==> config.mk <==
export PLATFORM = asap7
export DESIGN_NAME = reg_update_scheduler
export DESIGN_NICKNAME = d
export VERILOG_FILES = /design/src/rtl/reg_update_scheduler.sv
export SDC_FILE = /design/constraint.sdc
export NUM_CORES = 1
export LEC_CHECK = 0
export ABC_AREA = 1
export BUFFER_PORTS_ARGS = -buffer_cell BUFx2_ASAP7_75t_R
export CAP_MARGIN = 20
export CORE_MARGIN = 1.5
export CORE_UTILIZATION = 51
export CORNER = TC
export DETAILED_ROUTE_END_ITERATION = 7
export GPL_TIMING_DRIVEN = 0
export PLACE_DENSITY = 0.86
export SYNTH_ARGS = -nofsm -noshare
export SYNTH_HDL_FRONTEND = slang
export SYNTH_SLANG_ARGS = --single-unit
==> constraint.sdc <==
# times in ps, capacitances in fF
create_clock -name clk -period 400 [get_ports clk]
set_input_delay 0 -clock clk [delete_from_list [all_inputs] [get_ports clk]]
set_output_delay 0 -clock clk [all_outputs]
set_load 5 [all_outputs]
==> src/rtl/reg_update_scheduler.sv <==
// Two-requester, frame-synchronous write scheduler for the PWM/output control
// registers. Writes are staged in shadows and committed on frame_tick, or go
// straight to the live register while bypass is high.
module reg_update_scheduler #(
  parameter int unsigned ADDR_W = 7,
  parameter int unsigned DATA_W = 8
) (
  input  logic              clk,
  input  logic              rst,
  input  logic              a_valid,
  input  logic [ADDR_W-1:0] a_addr,
  input  logic [DATA_W-1:0] a_data,
  output logic              a_ready,
  input  logic              b_valid,
  input  logic [ADDR_W-1:0] b_addr,
  input  logic [DATA_W-1:0] b_data,
  output logic              b_ready,
  input  logic              frame_tick,
  input  logic              bypass,
  output logic [DATA_W-1:0] en_reg_out_7_0,
  output logic [DATA_W-1:0] en_reg_out_15_8,
  output logic [DATA_W-1:0] en_reg_pwm_7_0,
  output logic [DATA_W-1:0] en_reg_pwm_15_8,
  output logic [DATA_W-1:0] pwm_duty_cycle,
  output logic              pending,
  output logic              err_addr,
  output logic [7:0]        commit_cnt
);

  localparam int unsigned NUM_REGS = 5;
  localparam int unsigned CNT_W    = 8;

  // rr_q = 0 favours A, 1 favours B
  logic rr_q, rr_d;
  logic grant_a, grant_b;
  logic              wr_en;
  logic [ADDR_W-1:0] wr_addr;
  logic [DATA_W-1:0] wr_data;

  logic [DATA_W-1:0]   live_q   [NUM_REGS];
  logic [DATA_W-1:0]   live_d   [NUM_REGS];
  logic [DATA_W-1:0]   shadow_q [NUM_REGS];
  logic [DATA_W-1:0]   shadow_d [NUM_REGS];
  logic [NUM_REGS-1:0] dirty_q, dirty_d;
  logic                pending_q, pending_d;
  logic                err_q, err_d;
  logic [CNT_W-1:0]    cnt_q, cnt_d;
  logic                addr_hit;

  // Round-robin arbitration; grant is combinational in the request cycle
  always_comb begin
    grant_a = 1'b0;
    grant_b = 1'b0;
    rr_d    = rr_q;
    if (!rst) begin
      if (a_valid && (!b_valid || !rr_q)) begin
        grant_a = 1'b1;
      end else if (b_valid) begin
        grant_b = 1'b1;
      end
    end
    if (grant_a) begin
      rr_d = 1'b1;
    end else if (grant_b) begin
      rr_d = 1'b0;
    end
    a_ready = grant_a;
    b_ready = grant_b;
    wr_en   = grant_a | grant_b;
    wr_addr = grant_b ? b_addr : a_addr;
    wr_data = grant_b ? b_data : a_data;
  end

  // Commit staged values on the tick, then apply this cycle's write on top
  always_comb begin
    live_d   = live_q;
    shadow_d = shadow_q;
    dirty_d  = dirty_q;
    cnt_d    = cnt_q;
    addr_hit = 1'b0;
    if (frame_tick) begin
      for (int unsigned i = 0; i < NUM_REGS; i++) begin
        if (dirty_q[i]) begin
          live_d[i] = shadow_q[i];
        end
      end
      dirty_d = '0;
      if (|dirty_q) begin
        cnt_d = cnt_q + CNT_W'(1);
      end
    end
    if (wr_en) begin
      for (int unsigned i = 0; i < NUM_REGS; i++) begin
        if (wr_addr == ADDR_W'(i)) begin
          addr_hit    = 1'b1;
          shadow_d[i] = wr_data;
          if (bypass) begin
            live_d[i]  = wr_data;
            dirty_d[i] = 1'b0;
          end else begin
            dirty_d[i] = 1'b1;
          end
        end
      end
    end
    err_d     = wr_en && !addr_hit;
    pending_d = |dirty_d;
  end

  // State registers with synchronous reset; reset also masks frame_tick
  always_ff @(posedge clk) begin
    if (rst) begin
      rr_q      <= 1'b0;
      dirty_q   <= '0;
      pending_q <= 1'b0;
      err_q     <= 1'b0;
      cnt_q     <= '0;
      for (int unsigned i = 0; i < NUM_REGS; i++) begin
        live_q[i]   <= '0;
        shadow_q[i] <= '0;
      end
    end else begin
      rr_q      <= rr_d;
      dirty_q   <= dirty_d;
      pending_q <= pending_d;
      err_q     <= err_d;
      cnt_q     <= cnt_d;
      live_q    <= live_d;
      shadow_q  <= shadow_d;
    end
  end

  assign en_reg_out_7_0  = live_q[0];
  assign en_reg_out_15_8 = live_q[1];
  assign en_reg_pwm_7_0  = live_q[2];
  assign en_reg_pwm_15_8 = live_q[3];
  assign pwm_duty_cycle  = live_q[4];
  assign pending         = pending_q;
  assign err_addr        = err_q;
  assign commit_cnt      = cnt_q;

endmodule

==> asap7_excerpts/config.mk <==
# Excerpt of asap7/config.mk
# The design's config.mk overrides what is set with ?=.
export DONT_USE_CELLS          = *x1p*_ASAP7* *xp*_ASAP7*
export DONT_USE_CELLS          += SDF* ICG*
export PLACE_DENSITY ?= 0.60
export MIN_ROUTING_LAYER       ?= M2
export MIN_CLK_ROUTING_LAYER   ?= M4
export MAX_ROUTING_LAYER       ?= M7
==> asap7_excerpts/tech.lef <==
# Excerpt of asap7/lef/asap7_tech_1x_201209.lef
LAYER M2
  TYPE ROUTING ;
  DIRECTION HORIZONTAL ;
  WIDTH 0.018 ;
  PITCH 0.045 0.036 ;
END M2
LAYER M3
  TYPE ROUTING ;
  DIRECTION VERTICAL ;
  PITCH 0.036 ;
  WIDTH 0.018 ;
END M3
LAYER M4
  TYPE ROUTING ;
  DIRECTION HORIZONTAL ;
  PITCH 0.048 ;
  WIDTH 0.024 ;
END M4
LAYER M5
  TYPE ROUTING ;
  DIRECTION VERTICAL ;
  PITCH 0.048 ;
  WIDTH 0.024 ;
END M5
LAYER M6
  TYPE ROUTING ;
  DIRECTION HORIZONTAL ;
  PITCH 0.064 ;
  WIDTH 0.032 ;
END M6
LAYER M7
  TYPE ROUTING ;
  DIRECTION VERTICAL ;
  PITCH 0.064 ;
  WIDTH 0.032 ;
  TYPE ROUTING ;
  DIRECTION VERTICAL ;
END M7
# Excerpt of asap7/lef/asap7sc7p5t_28_R_1x_220121a.lef
SITE asap7sc7p5t
  CLASS CORE ;
  SIZE 0.054 BY 0.270 ;
END asap7sc7p5t
==> asap7_excerpts/setRC.tcl <==
# Excerpt of asap7/setRC.tcl
# kohm/um and fF/um, for estimates until the routed wires are extracted.
set_layer_rc -layer M2 -resistance 4.62311E-02 -capacitance 1.84542E-01
set_layer_rc -layer M3 -resistance 3.63251E-02 -capacitance 1.53955E-01
set_layer_rc -layer M4 -resistance 2.03083E-02 -capacitance 1.89434E-01
set_layer_rc -layer M5 -resistance 1.93005E-02 -capacitance 1.71593E-01
set_layer_rc -layer M6 -resistance 1.18619E-02 -capacitance 1.76146E-01
set_layer_rc -layer M7 -resistance 1.25311E-02 -capacitance 1.47030E-01
set_wire_rc -signal -resistance 3.23151E-02 -capacitance 1.73323E-01
set_wire_rc -clock -resistance 5.13971E-02 -capacitance 1.44549E-01
==> asap7_excerpts/cells.lib <==
/* An excerpt, not the whole library; the values are those that the flow read. Cells: for some kinds
   of gate, the type with the most total area after synthesis of the first run. Some cells of the
   worst setup path after synthesis of the first run are included. Delay tables are given for some
   arcs of that path, cut to the rows and columns near its slews and loads. Of an arc's conditions,
   only those that set its delay on the path are kept. Further tables are examples, with their first
   few index points only. All files have the units and conditions of the first. Other cells,
   attributes and tables are omitted. */
/* asap7/lib/NLDM/asap7sc7p5t_AO_RVT_TT_nldm_211120.lib.gz */
library (asap7sc7p5t_AO_RVT_TT_nldm_211120) {
  delay_model : table_lookup;
  capacitive_load_unit (1,ff);
  leakage_power_unit : "1pW";
  time_unit : "1ps";
  voltage_unit : "1V";
  input_threshold_pct_fall : 50;
  input_threshold_pct_rise : 50;
  nom_temperature : 25;
  nom_voltage : 0.7;
  output_threshold_pct_fall : 50;
  output_threshold_pct_rise : 50;
  slew_lower_threshold_pct_fall : 10;
  slew_lower_threshold_pct_rise : 10;
  slew_upper_threshold_pct_fall : 90;
  slew_upper_threshold_pct_rise : 90;
  operating_conditions (PVT_0P7V_25C) {
    process : 1;
    temperature : 25;
    voltage : 0.7;
  }
  lu_table_template (delay_template_7x7_x1) {
    variable_1 : input_net_transition;
    variable_2 : total_output_net_capacitance;
  }
  power_lut_template (power_template_7x7_x1) {
    variable_1 : input_transition_time;
    variable_2 : total_output_net_capacitance;
  }
  cell (AOI21x1_ASAP7_75t_R) {
    area : 0.11664;
    leakage_power () {
      value : 126.959;
    }
    pin (Y) {
      direction : output;
      function : "(!A1 * !B) + (!A2 * !B)";
      timing () {
        related_pin : "A2";
        timing_sense : negative_unate;
        timing_type : combinational;
        cell_rise (delay_template_7x7_x1) {
          index_1 ("10, 20");
          index_2 ("0.36, 0.72, 1.44");
          values ( \
            "10.205, 11.6247, 14.4887", \
            "12.4691, 14.1163, 17.1697" \
          );
        }
      }
      internal_power () {
        related_pin : "B";
        when : "(!A1 * !A2)";
        rise_power (power_template_7x7_x1) {
          index_1 ("5, 10");
          index_2 ("0.36, 0.72");
          values ( \
            "0.253657, 0.257604", \
            "0.247912, 0.252821" \
          );
        }
      }
    }
    pin (A1) {
      direction : input;
      capacitance : 1.11252;
      rise_capacitance : 1.09883;
      fall_capacitance : 1.11252;
    }
    pin (A2) {
      direction : input;
      capacitance : 0.963289;
      rise_capacitance : 0.963289;
      fall_capacitance : 0.962465;
    }
    pin (B) {
      direction : input;
      capacitance : 1.13437;
      rise_capacitance : 1.13437;
      fall_capacitance : 1.1324;
    }
  }
}
/* asap7/lib/NLDM/asap7sc7p5t_INVBUF_RVT_TT_nldm_220122.lib.gz */
library (asap7sc7p5t_INVBUF_RVT_TT_nldm_211120) {
  cell (INVx1_ASAP7_75t_R) {
    area : 0.04374;
    leakage_power () {
      value : 51.1588;
    }
    pin (Y) {
      direction : output;
      function : "!A";
    }
    pin (A) {
      direction : input;
      capacitance : 0.619928;
      rise_capacitance : 0.619928;
      fall_capacitance : 0.619647;
    }
  }
}
/* asap7/lib/NLDM/asap7sc7p5t_OA_RVT_TT_nldm_211120.lib.gz */
library (asap7sc7p5t_OA_RVT_TT_nldm_211120) {
  lu_table_template (delay_template_7x7_x1) {
    variable_1 : input_net_transition;
    variable_2 : total_output_net_capacitance;
  }
  cell (OA21x2_ASAP7_75t_R) {
    area : 0.10206;
    leakage_power () {
      value : 177.822;
    }
    pin (Y) {
      direction : output;
      function : "(A1 * B) + (A2 * B)";
      timing () {
        related_pin : "B";
        timing_sense : positive_unate;
        timing_type : combinational;
        when : "(A1 * !A2)";
        cell_rise (delay_template_7x7_x1) {
          index_1 ("10, 20, 40");
          index_2 ("1.44, 2.88, 5.76");
          values ( \
            "22.9436, 26.6196, 33.0126", \
            "25.2324, 28.9025, 35.2839", \
            "29.2952, 33.0099, 39.4472" \
          );
        }
      }
    }
    pin (A1) {
      direction : input;
      capacitance : 0.554684;
      rise_capacitance : 0.547145;
      fall_capacitance : 0.554684;
    }
    pin (A2) {
      direction : input;
      capacitance : 0.584891;
      rise_capacitance : 0.583924;
      fall_capacitance : 0.584891;
    }
    pin (B) {
      direction : input;
      capacitance : 0.572654;
      rise_capacitance : 0.572654;
      fall_capacitance : 0.565111;
    }
  }
}
/* asap7/lib/NLDM/asap7sc7p5t_SEQ_RVT_TT_nldm_220123.lib */
library (asap7sc7p5t_SEQ_RVT_TT_nldm_220123) {
  power_lut_template (passive_power_template_7x1) {
    variable_1 : input_transition_time;
  }
  cell (DFFHQNx1_ASAP7_75t_R) {
    area : 0.2916;
    leakage_power () {
      value : 229.737;
    }
    pin (QN) {
      direction : output;
      function : "IQN";
    }
    pin (CLK) {
      direction : input;
      capacitance : 0.474736;
      rise_capacitance : 0.474467;
      fall_capacitance : 0.474736;
      internal_power () {
        when : "(!D * !QN)";
        fall_power (passive_power_template_7x1) {
          index_1 ("5, 10");
          values ( \
            "0.573837, 0.570405" \
          );
        }
      }
    }
    pin (D) {
      direction : input;
      capacitance : 0.558822;
      rise_capacitance : 0.558822;
      fall_capacitance : 0.555706;
    }
    ff (IQN,IQNN) {
      clocked_on : "CLK";
      next_state : "!D";
    }
  }
}
/* asap7/lib/NLDM/asap7sc7p5t_SIMPLE_RVT_TT_nldm_211120.lib.gz */
library (asap7sc7p5t_SIMPLE_RVT_TT_nldm_211120) {
  lu_table_template (delay_template_7x7_x1) {
    variable_1 : input_net_transition;
    variable_2 : total_output_net_capacitance;
  }
  cell (NAND2x2_ASAP7_75t_R) {
    area : 0.1458;
    pin (Y) {
      direction : output;
      function : "(!A) + (!B)";
      timing () {
        related_pin : "B";
        timing_sense : negative_unate;
        timing_type : combinational;
        cell_rise (delay_template_7x7_x1) {
          index_1 ("5, 10, 20, 40, 80");
          index_2 ("1.44, 2.88, 5.76, 11.52");
          values ( \
            "8.55846, 11.6375, 17.5814, 29.141", \
            "10.295, 13.3457, 19.2224, 30.8196", \
            "13.4508, 16.9193, 22.8014, 34.3481", \
            "17.9853, 22.6464, 30.0821, 42.0118", \
            "24.4276, 30.8978, 40.9095, 56.0028" \
          );
        }
      }
    }
    pin (A) {
      direction : input;
      capacitance : 1.92205;
      rise_capacitance : 1.92205;
      fall_capacitance : 1.84754;
    }
    pin (B) {
      direction : input;
      capacitance : 2.03952;
      rise_capacitance : 2.03814;
      fall_capacitance : 2.03952;
    }
  }
  cell (NOR2x1_ASAP7_75t_R) {
    area : 0.08748;
    leakage_power () {
      value : 82.0628;
    }
    pin (Y) {
      direction : output;
      function : "(!A * !B)";
    }
    pin (A) {
      direction : input;
      capacitance : 1.00136;
      rise_capacitance : 0.963743;
      fall_capacitance : 1.00136;
    }
    pin (B) {
      direction : input;
      capacitance : 1.01718;
      rise_capacitance : 1.01718;
      fall_capacitance : 1.01471;
    }
  }
  cell (NOR2x2_ASAP7_75t_R) {
    area : 0.1458;
    pin (Y) {
      direction : output;
      function : "(!A * !B)";
      timing () {
        related_pin : "B";
        timing_sense : negative_unate;
        timing_type : combinational;
        cell_fall (delay_template_7x7_x1) {
          index_1 ("20, 40");
          index_2 ("5.76, 11.52");
          values ( \
            "20.0166, 29.4381", \
            "26.3428, 36.6075" \
          );
        }
      }
    }
    pin (A) {
      direction : input;
      capacitance : 1.93079;
      rise_capacitance : 1.86264;
      fall_capacitance : 1.93079;
    }
    pin (B) {
      direction : input;
      capacitance : 2.05083;
      rise_capacitance : 2.05083;
      fall_capacitance : 2.04352;
    }
  }
}
Use of the excerpt's cells after synthesis of the first run
{ "synth_cell_usage": {"columns": ["lib_cell", "n", "area_um2"], "rows": [
  ["DFFHQNx1", 96, 27.994],
  ["AOI21x1", 65, 7.582],
  ["OA21x2", 71, 7.246],
  ["NOR2x1", 54, 4.724],
  ["INVx1", 97, 4.243],
  ["NAND2x2", 7, 1.021],
  ["NOR2x2", 4, 0.583],
  ["types not in the excerpt (18)", 224, 21.185],
  ["all cells", 618, 74.577]
]} }

Worst setup path after synthesis of the first run, arc by arc
Ideal clock, no wire load.
{ "synth_launch": {"path_type": "register to register", "launch_clock_arrival_ps": 0.0} }
{ "synth_arcs": {"columns": ["lib_cell", "pins", "edges", "input_slew_ps", "load_fF", "arc_delay_ps"], "rows": [
  ["DFFHQNx1", "CLK->QN", "rise->fall", 0.0, 4.56, 64.5],
  ["NAND2x2", "A->Y", "fall->rise", 45.6, 7.85, 38.1],
  ["NAND2x2", "A->Y", "rise->fall", 47.3, 2.22, 15.4],
  ["BUFx6f", "A->Y", "fall->fall", 18.3, 9.61, 25.4],
  ["NAND2x2", "B->Y", "fall->rise", 15.7, 1.58, 12.4],
  ["AOI21x1", "A1->Y", "rise->fall", 16.9, 3.03, 18.6],
  ["NAND2x2", "B->Y", "fall->rise", 25.3, 6.24, 25.7],
  ["INVx2", "A->Y", "rise->fall", 36.4, 2.04, 13.9],
  ["NAND2x2", "B->Y", "fall->rise", 15.1, 3.25, 15.9],
  ["NOR2x2", "B->Y", "rise->fall", 28.0, 6.40, 23.6],
  ["BUFx3", "A->Y", "fall->fall", 32.0, 6.36, 32.5],
  ["AOI21x1", "A2->Y", "fall->rise", 19.3, 0.57, 13.3],
  ["OA21x2", "B->Y", "rise->rise", 20.1, 0.56, 23.0]
]} }
{ "synth_capture": {"arrival_time_ps": 322.4, "required_ps": 382.3, "setup_slack_ps": 60.0} }

==> results.md, run 1 <==
* Status: finished, final reports clean
* Arrival time worst endpoint at 434 ps
* Global route total overflow at 0
* Top cell type by total area after synthesis: DFFHQNx1
* Storage cell area at 28.0 µm²
* Routed length on M3 at 755 µm
* Drt first pass iters at 4
* Kind of start point of the critical path: flop
* Gpl congestion at 0.556
* P_int at 0.399 mW
* RSZ-0062 raised after global routing: no
* Fillers at 732
* Synthesis-to-finish area growth at 16.2%
* Root buffer cell: BUFx4
* Total die area at 228 µm²
* Worst Hold Launch: b_data[4]
* Placed instance count at 790
* I/O Pins at 88
* Final cell count without fillers at 825
* Fmax at 2700 MHz
* Sequential share of power at 53.0%
* Routed len/inst at 1.86 µm
* Post-CTS Repair Setup Buffers at 0
* Crit path from: rr_q$_SDFFE_PP0P_
* Most frequent cells in the layout: 124 x BUFx2, 97 x INVx1, 96 x DFFHQNx1
* Post-Route Setup TNS at 0 ps
* Largest net degree at the start of global routing at 16
* TritonCTS Buffers at 9
* Final min period at 370 ps
* Switching Share at 25.9%
* Nets at 768
* Design area at 86.7 µm²
* Setup WS post-layout at 29.9 ps
* Cells after Synth at 618
* FF+latch count, synth at 96
* Final setup fails at 0
* CTS Hold Buffers Added at 18
* Leak at 81.8 nW
* Ranking of synthesized cells by area: DFFHQNx1 38%, AOI21x1 10%, OA21x2 9.7%
* Final wirelength at 1530 µm
* Post-DR vias/cell at 6.52
* Required @ worst endpoint at 464 ps
* YS warnings at 1
* Post-synth top area share at 37.5%
* Combinational cell fraction of total power at 12.7%
* # diodes at 0
* Worst flop-to-flop path startpoint: rr_q$_SDFFE_PP0P_
* First-pass GRT wire length at 2470 µm
* Least-Margin Pin Slew at 87.5 ps
* Min-delay worst type: in -> reg
* Crit path kind: reg -> reg
* Post-Syn Area per Cell at 0.121 µm²
* Initial Util at 52.1%
* Wl on M2 at 586 µm
* M4 routed WL at 155 µm
* CTS tree: built
* Max FO, Critical Path at 10
* Vias in the first global route at 5218
* Slew headroom at 72.7%
* Ratio of cells with drive above 1 in the final layout at 34.2%
* Clock power frac at 34.2%
* Rows at 44
* Vias at 5381
* CTS sink cnt at 96
* DP Wirelength at 1190 µm
* Hold Fails Final Rpt at 0
* Syn_nets at 654
* Post-cts sizing count at 0
* Max clock buf depth at 2
* Core ar. at 143 µm²
* Starting DRT DRC Count at 116
* Synthesized cell area at 74.6 µm²
* DRT antenna net count at 0
* Multi-input gate area at 39.2 µm²
* Place WS at 31.8 ps
* Commonest non-fill, non-tap cell in the layout: BUFx2
* Worst skew pair latency at 66 ps
* Fraction of registers with async set/reset at 0%
* Port buffer count at 84
* Max VDD drop at 2070 µV
* Remaining DRCs at 0
* Max_cap viols at 0
* Placed inst area at 83.3 µm²
* Die height at 15.1 µm
* Max-slew violations at 0
* Post-synthesis sequential area ratio at 37.5%
* Synth unique cells at 25
* CTS H-Tree Depth at 3
* Net Sw Power at 0.139 mW
* Final Skew at 4.35 ps
* Die W at 15.1 µm
* Main synth FF type: DFFHQNx1
* Final worst-path cycle share at 92.5%
* Gr usage total at 8.36%
* Power per cell area at 6210 mW/mm²
* Reg clk slew, reported paths at 28 ps
* Crit path capture type: flop
## Yosys cell counts (6+ instances only)
master / number
DFFHQNx1: 96
NAND2x2: 7
INVx1: 97
OAI21x1: 19
AO21x1: 74
AND2x2: 6
BUFx2: 21
NAND2x1: 45
OR3x1: 12
NOR2x1: 54
AOI21x1: 65
AND3x1: 7
OA21x2: 71
NAND3x1: 11
BUFx3: 7
## stage by stage
stage / hold slack, ps / util, % / power (mW)
final: 2.72 / 60.6 / 0.538
after global routing: 1.27 / 60.6 / 0.549
after global placement: 33.6 / 58.2 / 0.362
after floorplan: 12.6 / - / 0.348
after CTS: 0.347 / 60.5 / 0.538
after detailed placement: 33.8 / 58.2 / 0.363
## sequential cells by signal, summed over array words and instances, names as in the netlist
name	count
en_reg_pwm_7_0	8
shadow_q	40
pending	1
pwm_duty_cycle	8
rr_q	1
en_reg_out_15_8	8
en_reg_out_7_0	8
en_reg_pwm_15_8	8
dirty_q	5
err_addr	1
commit_cnt	8
## path summary, 6_finish.rpt
path | end | slack, ps | cells past startpoint
setup / recovery | pwm_duty_cycle[7]$_SDFF_PP0_ | 30 | 11
hold / removal | en_reg_pwm_7_0[4]$_SDFF_PP0_ | 3 | 5
setup reg to reg | pwm_duty_cycle[7]$_SDFF_PP0_ | 30 | 11
hold reg to reg | shadow_q[19]$_SDFFE_PP0P_ | 54 | 1
## power by group through the flow
stage	logic [mW]	clock network [mW]	registers [mW]
2_1_floorplan	0.0505	0	0.298
3_3_place_gp	0.0643	0	0.298
3_5_place_dp	0.0652	0	0.298
4_1_cts	0.0683	0.184	0.285
5_1_grt	0.0714	0.193	0.285
6_report	0.0686	0.184	0.285
## per-layer routing
metal | part of all wire, % | vias to the layer above | GRT usage (%)
M5 | 2.3 | 0 | 1.94
M1 | - | 2214 | -
M4 | 10 | 47 | 3.03
M2 | 38 | 2822 | 18.4
M6 | 0 | 0 | 0
M3 | 49 | 298 | 17.1
M7 | 0 | - | 0
## cells by family after synthesis
family	after synthesis	share of synthesized area [%]
xor gates and xnor gates	2	0.430
and+or+nand+nor	155	20.6
DFF	96	37.5
AOI/OAI and AO/OA	229	31.5
buffers and inverters	136	9.89
## critical path, stage by stage, from the launching register on
cell and delay [ps]:
DFFHQNx1 75, NAND2x2 40, NAND2x2 16, BUFx6f 26
NAND2x2 13, AOI21x1 19, NAND2x2 27, NOR2x2 22
AOI21x1 46, INVx3 37, NAND3x1 27, AOI21x1 13
## area by class of cell
type	instances	share of cell area, %
clock inverters	3	0.252
inverters	104	5.40
plain buffers	32	3.11
repair buffers	103	8.66
multi-input cells	386	45.2
clock buffers	13	2.07
well taps	88	2.96
flip-flops and latches	96	32.3
Power figures use the tool's default switching activity.
==> inputs of run 2 (changes only) <==
CORE_ASPECT_RATIO = 1.75   (was unset)
CTS_BUF_LIST = BUFx4_ASAP7_75t_R   (was unset)
==> run 2 against run 1 <==
Cell count is 4.7% higher. Worst hold slack improved by 1.2 ps. Flip-flop and latch count did not move. Sequential power hardly changed. Largest power group unchanged. Highest routed layer unchanged.
==> results.md, run 2 (synthesis results as in run 1) <==
* Status: finished, final reports clean
* CTS sink cnt at 96 (unchanged)
* Root buffer cell: BUFx4
* Kind of start point of the critical path: flop
* Hold EP: dirty_q[0]$_SDFF_PP0_
* Global route total overflow at 0 (unchanged)
* Final Skew at 4.66 ps (+0.311 ps)
* Least-Margin Pin Slew at 87.3 ps (-0.117 ps)
* I/O Pins at 88 (unchanged)
* # diodes at 0 (unchanged)
* Hold Fails Final Rpt at 0 (unchanged)
* Final worst-path cycle share at 94.6% (+2.1 points)
* Biggest cell delay along the critical path at 77 ps (+2 ps)
* Finished Core Util at 61.8% (+1.2 points)
* Die height at 19.0 µm (+26%)
* Slowest stage cell, crit path: DFFHQNx1
* Starting DRT DRC Count at 92 (-21%)
* Routed len/inst at 1.86 µm (about the same)
* Max VDD drop at 1770 µV (-14%)
* DRT antenna net count at 0 (unchanged)
* Vias in the first global route at 5360 (+2.7%)
* Die W at 12.1 µm (-20%)
* Routed length on M3 at 917 µm (+21%)
* Drt first pass iters at 3 (-1)
* Max FO, Critical Path at 10 (unchanged)
* P_int at 0.363 mW (-8.9%)
* Final setup fails at 0 (unchanged)
* Switching Share at 29.4% (+3.5 points)
* Core ar. at 143 µm² (-0.10%)
* Min-delay worst type: in -> reg
* Worst flop-to-flop path startpoint: rr_q$_SDFFE_PP0P_
* Max_cap viols at 0 (unchanged)
* Clock power frac at 30.6% (-3.6 points)
* Crit path kind: reg -> reg
* Worst skew pair latency at 67 ps (about the same)
* Critical Path Most Common Cell: NAND2x2
* FF-to-FF setup slack at 21 ps (-8 ps)
* Remaining DRCs at 0 (unchanged)
* Vias at 5483 (+1.9%)
* Commonest non-fill, non-tap cell in the layout: BUFx2
* Final min period at 379 ps (+8.45 ps)
* Final wirelength at 1610 µm (+4.7%)
* Gpl congestion at 0.550 (-1.0%)
* Net Sw Power at 0.151 mW (+8.4%)
* Port buffer count at 84 (unchanged)
* CTS H-Tree Depth at 3 (unchanged)
* Hold depth at 7 (+2)
* First-pass GRT wire length at 2570 µm (+3.8%)
* CTS tree: built
* Total die area at 231 µm² (+1.3%)
* Max clock buf depth at 2 (unchanged)
* Gr usage total at 8.47% (+0.11 points)
* Nets at 779 (+1.4%)
* Post-Route Setup TNS at 0 ps (unchanged)
* Crit path capture type: flop
* Rows at 58 (+32%)
* Ratio of cells with drive above 1 in the final layout at 35.2% (+0.97 points)
* Worst path cell trace: NAND2x2 -> NAND2x2 -> BUFx6f -> NAND2x2 -> AOI21x1 -> NAND2x2 -> NOR2x1 -> AND2x2 -> BUFx3 -> AOI21x1 -> OA21x2
* R2R cell count at 11 (unchanged)
* Storage cell area at 28.0 µm² (unchanged)
* Required @ worst endpoint at 458 ps (-6 ps)
* Arrival time worst endpoint at 436 ps (+2 ps)
* Max reg flops at 40 (unchanged)
* Power per cell area at 5820 mW/mm² (-6.2%)
* Wl on M2 at 523 µm (-11%)
* M4 routed WL at 118 µm (-24%)
* Initial Util at 52.2% (+0.053 points)
* Largest register by flop count: shadow_q
* Largest net degree at the start of global routing at 18 (+2)
* Combinational cell fraction of total power at 14.0% (+1.3 points)
* Max-slew violations at 0 (unchanged)
* Synthesis-to-finish area growth at 18.4%
* Fmax at 2640 MHz (-2.2%)
* RR Endpoint: en_reg_pwm_7_0[4]$_SDFF_PP0_
* Reg clk slew, reported paths at 29 ps (about the same)
* RSZ-0062 raised after global routing: no
* Post-DR vias/cell at 6.35 (-2.7%)
* Sequential share of power at 55.4% (+2.4 points)
* Multi-input gate area at 39.2 µm² (unchanged)
* Fillers at 779 (+6.4%)
* Worst Hold Launch: frame_tick
* Post-cts sizing count at 0 (unchanged)
* Leak at 81.7 nW (about the same)
* Most frequent cells in the layout: 135 x BUFx2, 97 x INVx1, 96 x DFFHQNx1
* DP Wirelength at 1270 µm (+6.1%)
* Slew headroom at 72.7% (about the same)
* TritonCTS Buffers at 9 (unchanged)
-- run 2: worst max-delay path by stage --
stage                      startpoint                           end  slack (ps)  cells after the start
CTS                 rr_q$_SDFFE_PP0P_  en_reg_pwm_7_0[4]$_SDFF_PP0_          22                     11
detailed placement  rr_q$_SDFFE_PP0P_  en_reg_pwm_7_0[4]$_SDFF_PP0_          26                     11
global placement    rr_q$_SDFFE_PP0P_  en_reg_pwm_7_0[4]$_SDFF_PP0_          36                     11
floorplan           rr_q$_SDFFE_PP0P_  en_reg_out_7_0[6]$_SDFF_PP0_          60                     12
global route        rr_q$_SDFFE_PP0P_  pwm_duty_cycle[7]$_SDFF_PP0_          10                     11
finish              rr_q$_SDFFE_PP0P_  en_reg_pwm_7_0[4]$_SDFF_PP0_          21                     11
-- run 2: metrics by stage --
step,worst slack [ps],instance area [µm²],instances,hold WS [ps],power [mW]
3_3_place_gp,35.6,84.1,818,33.3,0.362
6_report,21.4,88.3,864,3.92,0.514
3_5_place_dp,26.4,84.1,818,34.6,0.363
5_1_grt,9.83,88.3,864,4.04,0.525
2_1_floorplan,60.0,74.6,618,12.6,0.348
4_1_cts,22.1,88.3,864,2.91,0.514
-- run 2: metal layers --
layer / global-route usage, % / part of all wire (%) / up-vias
M1: - / - / 2236
M2: 15.2 / 33 / 2943
M3: 20.5 / 57 / 250
M4: 2.77 / 7.4 / 54
M5: 2.12 / 2.9 / 0
M6: 0 / 0 / 0
M7: 0 / 0 / -
-- run 2: power by group through the flow --
stage	clock, mW	combinational, mW	sequential (mW)
2_1_floorplan	0	0.0505	0.298
3_5_place_dp	0	0.0654	0.298
6_report	0.157	0.0717	0.285
5_1_grt	0.165	0.0745	0.285
4_1_cts	0.157	0.0714	0.285
3_3_place_gp	0	0.0641	0.298
-- run 2: layout make-up --
type	count	share of cell area, %
Multi-Input combinational cell	386	44.4
Sequential cell	96	31.7
Timing Repair Buffer	114	9.42
Inverter	104	5.30
Tap cell	116	3.83
Buffer	32	3.06
Clock inverter	7	1.22
Clock buffer	9	1.04
-- run 2: critical path, delay by kind of cell, from the launching register on --
family / cells / cell delay [ps]
flip-flops: 1 / 77
AO/OA/AOI/OAI: 3 / 62
buffers and inverters: 2 / 59
AND/OR/NAND/NOR: 6 / 165
-- run 2: repair_timing --
item,4_1_cts,5_1_grt
setup buffers,0,0
endpoints found under the hold margin,42,0
hold buffers,30,0
==> inputs of run 3 (changes only) <==
CORE_UTILIZATION = 29   (was 51)
PLACE_DENSITY = 0.6   (was 0.86)
==> run 3 against run 2 <==
Flip-flop and latch count stayed put. Critical endpoint is now pwm_duty_cycle[7]$_SDFF_PP0_. Register-to-register slack worse by 6 ps. Global-route usage is 2.7 points lower. Worst hold slack worse by 0.21 ps. Via count is 3.0% lower. Sequential power hardly changed. Count of clock-buffer cells in the layout is 1 higher.
==> results.md, run 3 (synthesis results as in run 1) <==
* Commonest non-fill, non-tap cell in the layout: BUFx2
* Leak at 81.6 nW (-0.18%)
* Switching Share at 29.3% (-0.031 points)
* Hold Fails Final Rpt at 0 (unchanged)
* Final Skew at 4.46 ps (-0.199 ps)
* P_int at 0.367 mW (+0.99%)
* Port buffer count at 84 (unchanged)
* Min-delay worst type: in -> reg
* Largest net degree at the start of global routing at 18 (unchanged)
* Max clock buf depth at 2 (unchanged)
* Die height at 24.2 µm (+27%)
* Most frequent cells in the layout: 131 x BUFx2, 97 x INVx1, 96 x DFFHQNx1
* Critical Path Most Common Cell: NAND2x2
* GR M3 Demand/Resource at 13.0% (-7.5 points)
* Rows at 78 (+34%)
* Largest register by flop count: shadow_q
* DRT antenna net count at 0 (unchanged)
* Power per cell area at 5830 mW/mm² (+0.12%)
* Least-Margin Pin Slew at 90.6 ps (+3.28 ps)
* DP Wirelength at 1350 µm (+6.8%)
* Combinational cell fraction of total power at 13.7% (-0.3 points)
* Post-cts sizing count at 0 (unchanged)
* CTS sink cnt at 96 (unchanged)
* Post-CTS Repair Setup Buffers at 0 (unchanged)
* Worst setup path endpoint: pwm_duty_cycle[7]$_SDFF_PP0_
* Arrival time worst endpoint at 449 ps (+12 ps)
* Place WS at 22.6 ps (-3.82 ps)
* Slowest stage cell, crit path: DFFHQNx1
* Kind of start point of the critical path: flop
* Worst skew pair latency at 68 ps (about the same)
* Root buffer cell: BUFx4
* Total die area at 366 µm² (+59%)
* Setup WS post-layout at 15.9 ps (-5.56 ps)
* Net Sw Power at 0.152 mW (+0.84%)
* Crit path from: rr_q$_SDFFE_PP0P_
* Vias in the first global route at 5122 (-4.4%)
* Hold depth at 5 (-2)
* Gpl congestion at 0.523 (-4.9%)
* I/O Pins at 88 (unchanged)
* Final total power at 0.519 mW (+0.95%)
* Finished Core Util at 34.9% (-27 points)
* Drt first pass iters at 2 (-1)
* Starting DRT DRC Count at 70 (-24%)
* Die W at 15.1 µm (+25%)
* CTS tree: built
* Max reg flops at 40 (unchanged)
* Kind of cell adding the most delay to the critical path: simple AND/OR/NAND/NOR gates
* Clock power frac at 31.4% (+0.8 points)
* Nets at 775 (-0.51%)
* Global route total overflow at 0 (unchanged)
* Final hold slack at 3.72 ps (-0.207 ps)
* Fillers at 1310 (+68%)
* Initial Util at 29.3% (-23 points)
* TritonCTS Buffers at 9 (unchanged)
* First-pass GRT wire length at 2630 µm (+2.5%)
* Final setup fails at 0 (unchanged)
* Remaining DRCs at 0 (unchanged)
* Synthesis-to-finish area growth at 19.3%
* FF-to-FF setup slack at 16 ps (-6 ps)
* GR Util M2 at 10.8% (-4.4 points)
* Core ar. at 255 µm² (+78%)
* Final wirelength at 1700 µm (+5.9%)
* Post-Route Setup TNS at 0 ps (unchanged)
* Reg clk slew, reported paths at 31 ps (+2 ps)
* Biggest cell delay along the critical path at 76 ps (about the same)
* Crit path kind: reg -> reg
* RR Endpoint: pwm_duty_cycle[7]$_SDFF_PP0_
* Worst path cell trace: NAND2x2 -> NAND2x2 -> BUFx6f -> NAND2x2 -> AOI21x1 -> NAND2x2 -> NOR2x2 -> AOI21x1 -> INVx3 -> NAND3x1 -> AOI21x1
* Final worst-path cycle share at 96.0% (+1.4 points)
* Max_cap viols at 0 (unchanged)
* Routed len/inst at 1.89 µm (+1.7%)
* Gr usage total at 5.74% (-2.7 points)
* R2R cell count at 11 (unchanged)
* Post-DR vias/cell at 5.91 (-6.8%)
* Max-slew violations at 0 (unchanged)
* # diodes at 0 (unchanged)
* Slew headroom at 71.7% (-1.0 points)
* Levels on crit path at 11 (unchanged)
* Fmax at 2600 MHz (-1.4%)
* Required @ worst endpoint at 465 ps (+7 ps)
* Buffers & Inverters on Critical Path at 2 (unchanged)
* Max VDD drop at 1690 µV (-4.7%)
* CTS H-Tree Depth at 3 (unchanged)
* Final min period at 384 ps (+5.56 ps)
* Ratio of cells with drive above 1 in the final layout at 34.8% (-0.35 points)
* Worst flop-to-flop path startpoint: rr_q$_SDFFE_PP0P_
* Vias at 5321 (-3.0%)
* Status: finished, final reports clean
* Busiest grt layer: M3
* Max FO, Critical Path at 10 (unchanged)
* RSZ-0062 raised after global routing: no
* Sequential share of power at 54.9% (-0.5 points)
* M4 GRT Util at 1.27% (-1.5 points)
* Crit path capture type: flop
run 3: cell types whose count changed in the layout (fill, tap and decap cells not counted):
| cell | delta |
|---|---|
| CKINVDCx6p67 | -1 |
| INVx5 | +2 |
| INVx3 | -1 |
| BUFx4 | +1 |
| INVx2 | -1 |
| INVx6 | -1 |
| INVx8 | +1 |
| BUFx2 | -4 |
run 3: metal layers:
layer	up-vias	wire length (µm)
M1	2228	-
M2	2838	615
M3	199	930
M4	56	81
M5	0	72
M6	0	0
M7	-	0
run 3: repair_timing:
| action | 4_1_cts | 5_1_grt |
|---|---|---|
| hold buffers | 26 | 0 |
| endpoints found under the setup margin | 0 | 0 |
| endpoints found under the hold margin | 46 | 0 |
run 3: worst min path at each step:
stage / startpoint / end
2_1_floorplan: rst / rr_q$_SDFFE_PP0P_
3_3_place_gp: a_valid / rr_q$_SDFFE_PP0P_
3_5_place_dp: a_valid / rr_q$_SDFFE_PP0P_
4_1_cts: frame_tick / dirty_q[0]$_SDFF_PP0_
5_1_grt: bypass / pwm_duty_cycle[7]$_SDFF_PP0_
6_report: bypass / pwm_duty_cycle[7]$_SDFF_PP0_
run 3: power by group through the flow:
stage	clock [mW]	sequential [mW]	combinational, mW
after floorplan	0	0.298	0.0505
final	0.163	0.285	0.0710
after global routing	0.175	0.285	0.0745
after global placement	0	0.298	0.0659
after CTS	0.165	0.285	0.0714
after detailed placement	0	0.298	0.0662
run 3: tightest hold or removal path: stages:
cell     delay (ps)
BUFx2            14
BUFx2            30
NAND3x1          15
NAND3x1          19
AOI21x1          10
run 3: area by class of cell:
cell class	instances	area, µm²	share of cell area (%)
clock inverter	6	0.831	0.934
multi-input combinational	386	39.2	44.1
sequential	96	28.0	31.5
clock buffer	10	1.02	1.15
timing repair buffer	110	8.02	9.01
buffer	32	2.70	3.03
inverter	104	4.68	5.26
tap	156	4.55	5.11
run 3: stage by stage:
| step | std cells | area (µm²) |
|---|---|---|
| after detailed placement | 858 | 85.2 |
| after global placement | 858 | 85.2 |
| after global routing | 900 | 89.0 |
| final | 900 | 89.0 |
| after CTS | 900 | 89.0 |
| after floorplan | 618 | 74.6 |
